[src/rtl/axis_sync_fifo_if.sv]
// AXI-Stream bus bundle for axis_sync_fifo: write side (s_axis) and read side (m_axis).
// The slave modport is the FIFO's view; master is the view of the surrounding logic.
interface axis_sync_fifo_if #(
    parameter int p_data_width = 8
);
    logic [p_data_width-1:0] i_s_axis_tdata;
    logic                    i_s_axis_tvalid;
    logic                    o_s_axis_tready;
    logic [p_data_width-1:0] o_m_axis_tdata;
    logic                    o_m_axis_tvalid;
    logic                    i_m_axis_tready;

    modport slave (
        input  i_s_axis_tdata,
        input  i_s_axis_tvalid,
        output o_s_axis_tready,
        output o_m_axis_tdata,
        output o_m_axis_tvalid,
        input  i_m_axis_tready
    );

    modport master (
        output i_s_axis_tdata,
        output i_s_axis_tvalid,
        input  o_s_axis_tready,
        input  o_m_axis_tdata,
        input  o_m_axis_tvalid,
        output i_m_axis_tready
    );
endinterface

[src/rtl/axis_sync_fifo.sv]
// Single-clock first-word-fall-through AXI-Stream FIFO, 2**p_addr_width entries.
// Status flags and handshakes are decoded from a registered fill count; storage is not reset.
module axis_sync_fifo #(
    parameter int p_data_width = 8,
    parameter int p_addr_width = 4
) (
    input  logic                  i_clk,
    input  logic                  i_reset_n,
    input  logic                  i_sclr,
    axis_sync_fifo_if.slave       bus,
    output logic [p_addr_width:0] o_count,
    output logic                  o_full,
    output logic                  o_empty
);
    localparam int DEPTH = 1 << p_addr_width;
    localparam logic [p_addr_width:0] FULL_CNT = (p_addr_width + 1)'(DEPTH);

    logic [p_data_width-1:0] mem_q [DEPTH];
    logic [p_addr_width-1:0] wr_ptr_q, wr_ptr_d;
    logic [p_addr_width-1:0] rd_ptr_q, rd_ptr_d;
    logic [p_addr_width:0]   count_q, count_d;
    logic                    push, pop;

    // Flags come straight off the registered count so they are glitch-free and
    // fall to their reset values as soon as the async reset hits the count.
    assign o_count             = count_q;
    assign o_full              = (count_q == FULL_CNT);
    assign o_empty             = (count_q == '0);
    assign bus.o_s_axis_tready = !o_full;
    assign bus.o_m_axis_tvalid = !o_empty;
    assign bus.o_m_axis_tdata  = mem_q[rd_ptr_q];

    // A full FIFO refuses writes even when a pop frees a slot this cycle.
    assign push = bus.i_s_axis_tvalid && !o_full;
    assign pop  = bus.i_m_axis_tready && !o_empty;

    // Next-state pointers and count; a flush overrides any transfer.
    always_comb begin
        wr_ptr_d = wr_ptr_q;
        rd_ptr_d = rd_ptr_q;
        count_d  = count_q;
        if (i_sclr) begin
            wr_ptr_d = '0;
            rd_ptr_d = '0;
            count_d  = '0;
        end else begin
            if (push) wr_ptr_d = wr_ptr_q + 1'b1;
            if (pop)  rd_ptr_d = rd_ptr_q + 1'b1;
            if (push && !pop)      count_d = count_q + 1'b1;
            else if (pop && !push) count_d = count_q - 1'b1;
        end
    end

    // Pointer and count registers.
    always_ff @(posedge i_clk or negedge i_reset_n) begin
        if (!i_reset_n) begin
            wr_ptr_q <= '0;
            rd_ptr_q <= '0;
            count_q  <= '0;
        end else begin
            wr_ptr_q <= wr_ptr_d;
            rd_ptr_q <= rd_ptr_d;
            count_q  <= count_d;
        end
    end

    // Storage write; a push during a flush lands in a slot the flush abandons.
    always_ff @(posedge i_clk) begin
        if (push) mem_q[wr_ptr_q] <= bus.i_s_axis_tdata;
    end
endmodule

[src/flat_wrapper.sv]
// flat-port wrapper written by rule: the top's interface ports become plain ports
module axis_sync_fifo_flat 
#(
    parameter int p_data_width = 8,
    parameter int p_addr_width = 4
)
  (i_clk, i_reset_n, i_sclr, o_count, o_full, o_empty, bus_i_s_axis_tdata, bus_i_s_axis_tvalid, bus_o_s_axis_tready, bus_o_m_axis_tdata, bus_o_m_axis_tvalid, bus_i_m_axis_tready);
  axis_sync_fifo_if #(.p_data_width(p_data_width)) bus_i ();
  input  logic i_clk;
  input  logic i_reset_n;
  input  logic i_sclr;
  output logic [p_addr_width:0] o_count;
  output logic o_full;
  output logic o_empty;
  input wire logic [$bits(bus_i.i_s_axis_tdata)-1:0] bus_i_s_axis_tdata;
  input wire logic [$bits(bus_i.i_s_axis_tvalid)-1:0] bus_i_s_axis_tvalid;
  output wire logic [$bits(bus_i.o_s_axis_tready)-1:0] bus_o_s_axis_tready;
  output wire logic [$bits(bus_i.o_m_axis_tdata)-1:0] bus_o_m_axis_tdata;
  output wire logic [$bits(bus_i.o_m_axis_tvalid)-1:0] bus_o_m_axis_tvalid;
  input wire logic [$bits(bus_i.i_m_axis_tready)-1:0] bus_i_m_axis_tready;
  assign bus_i.i_s_axis_tdata = bus_i_s_axis_tdata;
  assign bus_i.i_s_axis_tvalid = bus_i_s_axis_tvalid;
  assign bus_o_s_axis_tready = bus_i.o_s_axis_tready;
  assign bus_o_m_axis_tdata = bus_i.o_m_axis_tdata;
  assign bus_o_m_axis_tvalid = bus_i.o_m_axis_tvalid;
  assign bus_i.i_m_axis_tready = bus_i_m_axis_tready;
  axis_sync_fifo #(.p_data_width(p_data_width), .p_addr_width(p_addr_width)) u_core (.i_clk(i_clk), .i_reset_n(i_reset_n), .i_sclr(i_sclr), .bus(bus_i), .o_count(o_count), .o_full(o_full), .o_empty(o_empty));
endmodule
[config.mk]
export PLATFORM = ihp-sg13g2
export DESIGN_NAME = axis_sync_fifo_flat
export DESIGN_NICKNAME = d
export VERILOG_FILES = /design/src/rtl/axis_sync_fifo_if.sv /design/src/rtl/axis_sync_fifo.sv /design/src/flat_wrapper.sv
export SDC_FILE = /design/constraint.sdc
export NUM_CORES = 1
export LEC_CHECK = 0
export BUFFER_PORTS_ARGS = -buffer_cell sg13g2_buf_2
export CAP_MARGIN = 25
export CORE_MARGIN = 20
export CORE_UTILIZATION = 55
export DETAILED_ROUTE_END_ITERATION = 7
export PLACE_DENSITY = 0.73
export SYNTH_ARGS = -nofsm -noshare
export SYNTH_HDL_FRONTEND = slang
export SYNTH_SLANG_ARGS = --single-unit
[constraint.sdc]
create_clock -name i_clk -period 1.5 [get_ports i_clk]
set_input_delay 0 -clock i_clk [delete_from_list [all_inputs] [get_ports i_clk]]
set_output_delay 0 -clock i_clk [all_outputs]
set_load 0.005 [all_outputs]
# [After elaboration in Yosys (flattened, before gate mapping)]
# Memories as Yosys holds them, arrays and structs flattened.
# Index checks and enable logic that the tools add are counted.
# Widths: inputs -> output; s select.
[op_classes] add_sub_neg=4 multipliers=0 n_div=0 magnitude_cmp=0 eq_ne=1 n_shift=0 n_mux=9 n_bitwise=0 reduce_logical=12
[ops] cell="$mux 4" n=4
[ops] cell="$mux 5" n=3
[ops] cell="$add 4x1->4 const B" n=2
[ops] cell="$add 5x1->5 const B" n=1
[ops] cell="$eq 5x5->1 const B" n=1
[ops] cell="$logic_not 5->1" n=1
[ops] cell="$sub 5x1->5 const B" n=1
[ops] cell="$logic_and 1x1->1" n=4
[ops] cell="$logic_not 1->1" n=4
[ops] cell="$reduce_bool 2->1" n=2
[ops] cell="$reduce_bool 3->1" n=1
[ops] cell="$mux 1" n=2
[word_totals] regBits=13 latch_bits=0 ram_bits=128 rom_bits=0 in_bits=13 output_inout_bits=17 n_memories=1
[mem_list] memory="u_core.mem_q" words=16 width=8 rd=1 rd_clocked_by_memory_dff=0 write_ports=1 line_no="axis_sync_fifo.sv:18" source="logic [p_data_width-1:0] mem_q [DEPTH];"

# [Depth between registers and ports, before layout]
# Gate-level depths: netlist of run 1.
[depth] word_depth=8 ltp_mapped=8

# [Worst setup path after synthesis of run 1]
# No wires, ideal clock.
[synth_timing] path_type="reg2reg" startpoint="register u_core.count_q[1], in the netlist u_core.o_count[1]" endpoint="memory u_core.mem_q[14][7]" setup_time_ps=122 arrival_time_ps=1102 setup_slack_ps=275 path_stages_with_launch=9 path_buffers=4 period_less_slack_ps=1225 cell_sequence="dfrbpq_1 > buf_16 > or4_1 > buf_4 > o21ai_1 > buf_4 > or3_1 > buf_8 > mux2_1"
[synth_between] elab_chain_cells=5
[synth_lines] element="from (decl)" line_no="axis_sync_fifo.sv:21" source="logic [p_addr_width:0] count_q, count_d;"
[synth_lines] element="from (signal assigned)" line_no="axis_sync_fifo.sv:63" source="count_q <= count_d;"
[synth_lines] element="$eq 5x5->1" line_no="axis_sync_fifo.sv:27" source="assign o_full = (count_q == FULL_CNT);"
[synth_lines] element="$logic_not 1->1" line_no="axis_sync_fifo.sv:34" source="assign push = bus.i_s_axis_tvalid && !o_full;"
[synth_lines] element="$logic_and 1x1->1" line_no="axis_sync_fifo.sv:34"
[synth_lines] element="$mux 1" line_no="axis_sync_fifo.sv:69" source="if (push) mem_q[wr_ptr_q] <= bus.i_s_axis_tdata;"
[synth_lines] element="$mux 1 (not written as such)" line_no="axis_sync_fifo.sv:69"
[synth_lines] element="to (decl)" line_no="axis_sync_fifo.sv:18"
# No other way between the ends.

# [Worst setup path in the final report of run 1]
[layout_timing] startpoint="register u_core.rd_ptr_q[1]" endpoint="output bus_o_m_axis_tdata[2]"
[layout_between] elab_chain_cells=1
[layout_lines] element="from (decl)" line_no="axis_sync_fifo.sv:20" source="logic [p_addr_width-1:0] rd_ptr_q, rd_ptr_d;"
[layout_lines] element="from (signal assigned)" line_no="axis_sync_fifo.sv:62" source="rd_ptr_q <= rd_ptr_d;"
[layout_lines] element="$mem_v2 16x8"
[layout_lines] element="to (decl)" line_no="flat_wrapper.sv:18" source="output wire logic [$bits(bus_i.o_m_axis_tdata)-1:0] bus_o_m_axis_tdata;"
# No other way between the ends.

==> results_dict.tcl, run 1 <==
set metrics [dict create \
    status "finished with violations" \
    violations "fanout limit" \
    wire_per_inst_um 29.6 \
    setup_viol_count_final 0 \
    min_path_cells 3 \
    synth_simple_gate_area_share_pct 6.64 \
    tap_cells 0 \
    htree_levels 5 \
    vias 4419 \
    power_mw 11.3 \
    grtUsagemetal4_pct 0.0246 \
    end_kind "output pin" \
    crit_arrival_ps 1420 \
    grt_pass1_vias 4753 \
    timing.rr.start "u_core.o_count[2]$_DFFE_PN0P_" \
    ys_types 32 \
    cts_buffers 49 \
    p_seq_share_pct 50.5 \
    grt_max_degree 17 \
    crit_required_ps 1500 \
    dp_cells 658 \
    area_delta_synth_final_pct 22.9 \
    fin_crit_ps 1420 \
    gp_congestion 0.472 \
    p_sw_share_pct 17.1 \
    critical_path_class "flop to output pin" \
    stdcell_count 735 \
    vias_per_cell 6.01 \
    intPower_mw 9.35 \
    synth_area_per_cell_sq_um 25.5 \
    max-clock-path-buffers 3 \
    power_density_nw_per_um2 727 \
    grt-busiest-layer "Metal2" \
    synth.yosys.seq_area_share_pct 54.7 \
    io_buffers 29 \
    ys_seq_elements 141 \
    drive_gt1_share_pct 16.1 \
    grt_util_all_layers_pct 8.20 \
    fillers 937 \
    synth_area_sq_um 12600 \
    muxShareOfSynthArea_pct 28.9 \
    fin_util_pct 69.6 \
    ys.flop_type "dfrbpq_1" \
    reg2reg_depth 7 \
    clk-insertion-delay-late_ps 370 \
    crit_path_max_fanout 8 \
    synth_cells 496 \
    antenna_found_initial 0 \
    hpwl_um 15400 \
    fin_area_sq_um 15500 \
    max-cap-violations 0 \
    rrSetupSlack_ps 100 \
    drt_iter0_drc 207 \
    hold_class "primary input to flop" \
    fp.dieH_um 192 \
    grt_pass1_wl_um 33500 \
    combPwrFrac_pct 9.2 \
    final_common_cell "dfrbpq_1" \
    clkSinkCount 141 \
    min_to "u_core.o_count[4]$_DFFE_PN0P_" \
    finalNetCount 737 \
    core-area_sq_um 22300 \
    pin_count 30 \
    chipWidth_um 192 \
    ant_nets 0 \
    metal2_usage_pct 20.9 \
    yosysTopAreaCell "dfrbpq_1" \
    drc 0 \
    critPathLaunchType "flop" \
    yosys_warnings 1 \
    synth-xor-area-share_pct 0.345 \
    grt_overflow 0 \
    r2r_end "u_core.mem_q[15][0]$_DFFE_PP_" \
    first_pass_iters 4 \
    die_area_sq_um 36700 \
    min_period_over_period_pct 94.8 \
    power.leakage_nw 544 \
    finalMaxSlewViolations 0 \
    wirelength_um 21700 \
    path_clk_slew_ps 30 \
    ir_drop_uv 13300 \
    rsz0062_at_grt "false" \
    antenna_cells 0 \
    hold_viol 0 \
    fin_worst_skew_ps 4.15 \
    cts_tree "done" \
    rows 39 \
    initial_core_util_pct 56.6 \
    power_switching_mw 1.93 \
    timing.critical_path.from "u_core.rd_ptr_q[1]$_DFFE_PN0P_" \
    placed_cell_area_sq_um 13600 \
    hp-start "i_sclr" \
    synth-compound-area-share_pct 2.34 \
    timing.hold.ws_ps 187 \
    cts_root_buf "buf_8" \
    tightest_slew_ps 374 \
    p_clk_share_pct 40.2 \
    grt.metal3_usage_pct 12.8 \
    synth_comb_area_leader "multiplexers" \
    drv_fanout 1 \
    layout_common_cells "dfrbpq_1 (139), mux2_1 (134), tiehi (128)" \
    synth_top_area_share_pct 54.7 \
    clock.fmax_ghz 0.703 \
    slew_headroom_pct 85.1 \
    ys_top_cells_by_area "dfrbpq_1 (55%), mux2_1 (19%), mux4_1 (9.7%), buf_8 (2.1%), buf_4 (2.0%)" \
]
## area by class of cell
type	instances	area, sq um	share of cell area [%]
inverters	8	45.4	0.292
clock inverters	13	70.8	0.456
flip-flops and latches	141	6910	44.5
multi-input cells	288	4860	31.3
repair buffers	108	1190	7.69
clock buffers	49	1500	9.69
tie cells	128	929	5.99
## how the worst max path moves through the flow
| stage | endpoint | slack [ps] | cells past startpoint |
|---|---|---|---|
| after floorplan | u_core.mem_q[14][7]$_DFFE_PP_ | 280 | 8 |
| after global placement | u_core.mem_q[4][3]$_DFFE_PP_ | -9 | 7 |
| after detailed placement | u_core.mem_q[3][5]$_DFFE_PP_ | -40 | 5 |
| after CTS | bus_o_m_axis_tdata[0] | 3 | 7 |
| after global routing | bus_o_m_axis_tdata[7] | 0.3 | 6 |
| final | bus_o_m_axis_tdata[2] | 80 | 5 |
## metal layers
metal / share of wire [%] / wire, um / up-vias
Metal5: 0.28 / 61 / -
Metal4: 1.1 / 242 / 13
Metal3: 43 / 9380 / 82
Metal2: 55 / 12100 / 2036
Metal1: - / - / 2288
## cell usage after synthesis, types with 2 or more instances
cell	number
dfrbpq_1	141
mux2_1	134
mux4_1	32
buf_4	17
nor2_1	17
nand3_1	15
a21oi_1	14
buf_1	12
buf_8	11
o21ai_1	11
nand2_1	10
buf_2	9
nor2b_1	9
dlygate4sd2_1	8
inv_1	7
nand4_1	7
nor3_1	6
a22oi_1	5
nor4_1	5
and3_1	4
or3_1	4
and2_1	3
nand2b_1	3
xnor2_1	3
or4_1	2
## registers in the layout (all words and copies together) (netlist names)
| signal | flops |
|---|---|
| u_core.mem_q | 128 |
| u_core.o_count | 5 |
| u_core.rd_ptr_q | 4 |
| u_core.wr_ptr_q | 4 |
## power by group through the flow
stage               registers [mW]  logic (mW)  clock network, mW
finish                        5.70        1.04               4.54
global route                  5.73        1.12               4.75
CTS                           5.70        1.03               4.58
detailed placement            5.74       0.997                  0
global placement              5.73       0.981                  0
floorplan                     5.68       0.785                  0
## through the flow
stage	setup TNS, ps	worst slack (ps)
5_1_grt	0	0.286
3_5_place_dp	-349	-40.9
3_3_place_gp	-19.0	-8.81
6_report	0	78.4
2_1_floorplan	0	275
4_1_cts	0	2.64
## cells by family after synthesis
kind of cell	Yosys count
AOI/OAI and AO/OA	31
buffers and inverters	66
muxes	166
xor gates and xnor gates	3
and+or+nand+nor	88
DFF	141
other	1
## repair_timing
item | 4_1_cts | 5_1_grt
endpoints found under the setup margin | 23 | 52
endpoints found under the hold margin | 62 | 0
resized for setup | 7 | 12
setup buffers | 1 | 2
hold buffers | 12 | 0
## critical path: stages (launching register included)
cell      delay, ps
dfrbpq_2        300
buf_4           200
mux4_1          240
nand2_1          50
nand3_1         140
buf_2           120
Note: power is estimated with default switching activity, not from simulation.
==> inputs of run 2 (changes only) <==
Settings changed: PLACE_DENSITY 0.73 to 0.75.
==> run 2 against run 1 <==
The flow still finishes with violations (fanout limit). Via count is 0.18% higher. Critical path depth is 2 higher. Core utilization is 0.27 points lower. Worst hold slack worse by 170 ps. Sequential power hardly changed. Global-route usage is 0.083 points higher. Clock power hardly changed. Register-to-register slack hardly changed. Combinational power hardly changed. Final area is 0.39% lower. Critical path type is now flop to flop.
==> results_dict.tcl, run 2 (synthesis gave the netlist of run 1 again) <==
set metrics [dict create \
    cts_root_buf "buf_8" \
    power_density_nw_per_um2 730 \
    path_clk_slew_ps 30 \
    hpwl_um 15000 \
    timing.critical_path.from "u_core.o_count[2]$_DFFE_PN0P_" \
    power.leakage_nw 554 \
    min_path_cells 3 \
    tap_cells 0 \
    wirelength_um 21900 \
    antenna_cells 0 \
    end_kind "flop" \
    ant_nets 0 \
    vias_per_cell 5.95 \
    fin_util_pct 69.4 \
    initial_core_util_pct 56.6 \
    fin_ws_ps 93.5 \
    r2r_end "u_core.mem_q[14][0]$_DFFE_PP_" \
    vias 4427 \
    fin_worst_skew_ps 7.96 \
    violations "fanout limit" \
    die_area_sq_um 36700 \
    grt_pass1_vias 4799 \
    rsz0062_at_grt "true" \
    dpl_worst_slack_ps -104 \
    pin_count 30 \
    cts_tree "done" \
    io_buffers 29 \
    setup_viol_count_final 0 \
    top_register "u_core.mem_q" \
    fin_crit_ps 1410 \
    antenna_found_initial 0 \
    gp_congestion 0.465 \
    drc 0 \
    crit_path_max_fanout 8 \
    crit_required_ps 1740 \
    rrSetupSlack_ps 90 \
    crit_arrival_ps 1650 \
    grt_max_degree 17 \
    final_common_cell "dfrbpq_1" \
    critical_path_class "flop to flop" \
    finalNetCount 746 \
    rows 39 \
    max-clock-path-buffers 3 \
    fp.dieH_um 192 \
    clock.fmax_ghz 0.711 \
    ir_drop_uv 7460 \
    area_delta_synth_final_pct 22.4 \
    cts_buffers 49 \
    clkSinkCount 141 \
    wire_per_inst_um 29.5 \
    drive_gt1_share_pct 15.5 \
    timing.hold.ws_ps 19.7 \
    slew_headroom_pct 82.2 \
    grt_util_all_layers_pct 8.28 \
    htree_levels 5 \
    critPathLaunchType "flop" \
    timing.rr.start "u_core.o_count[2]$_DFFE_PN0P_" \
    hold_viol 0 \
    reg2reg_depth 7 \
    grt_overflow 0 \
    min_period_over_period_pct 93.8 \
    multiInputGateArea_sq_um 4840 \
    hp-start "bus_i_s_axis_tdata[3]" \
    grt_pass1_wl_um 33900 \
    finalMaxSlewViolations 0 \
    clk-insertion-delay-late_ps 370 \
    max-cap-violations 0 \
    status "finished with violations" \
    min_to "u_core.mem_q[10][3]$_DFFE_PP_" \
    layout_common_cells "dfrbpq_1 (138), mux2_1 (134), tiehi (128)" \
    tightest_slew_ps 446 \
    drv_fanout 1 \
    fillers 905 \
    core-area_sq_um 22300 \
    regArea_sq_um 6910 \
    chipWidth_um 192 \
    drt_iter0_drc 234 \
    first_pass_iters 4 \
    largest_reg_flops 128 \
    hold_class "primary input to flop" \
]
run 2: through the flow:
stage	instance area (sq um)	TNS (ps)	std cells	power (mW)
floorplan	13500	0	623	6.46
global placement	13500	-1170	662	6.73
detailed placement	13500	-1570	662	6.76
CTS	15400	-3.03	738	11.3
global route	15500	-10.1	744	11.6
finish	15500	0	744	11.3
run 2: worst max-delay path by stage:
stage	cells after the start	end
finish	7	u_core.mem_q[14][0]$_DFFE_PP_
CTS	5	bus_o_m_axis_tdata[3]
detailed placement	5	u_core.mem_q[9][1]$_DFFE_PP_
global placement	5	u_core.mem_q[9][1]$_DFFE_PP_
global route	7	u_core.mem_q[15][6]$_DFFE_PP_
floorplan	8	u_core.mem_q[14][7]$_DFFE_PP_
run 2: per-layer routing:
metal | track usage, % | up-vias | share of wire, % | routed length [um]
Metal1 | - | 2303 | - | -
Metal2 | 20.8 | 2055 | 55 | 12000
Metal3 | 13.1 | 69 | 44 | 9540
Metal4 | 0.0246 | 0 | 1.8 | 394
Metal5 | 0 | - | 0 | 0
run 2: repair_timing:
action	4_1_cts	5_1_grt
resized for setup	10	5
hold buffers	10	0
pin swaps	5	4
endpoints found under the hold margin	52	0
endpoints found under the setup margin	50	35
setup buffers	4	6
run 2: layout make-up:
| cell class | count | area share (%) |
|---|---|---|
| flip-flops and latches | 141 | 44.7 |
| multi-input cells | 288 | 31.3 |
| clock buffers | 49 | 9.73 |
| repair buffers | 117 | 7.49 |
| tie cells | 128 | 6.01 |
| clock inverters | 13 | 0.458 |
| inverters | 8 | 0.293 |
run 2: critical path, stage by stage, from the launching register on:
cell and delay, ps:
dfrbpq_1 190, or4_1 230, o21ai_1 140, buf_2 130, buf_1 130, or3_1 120, buf_4 150, mux2_1 180
run 2: power breakdown:
group	internal (mW)	switching [mW]
Combinational	0.602	0.462
Sequential	5.57	0.125
Clock	3.18	1.35
Total	9.35	1.94
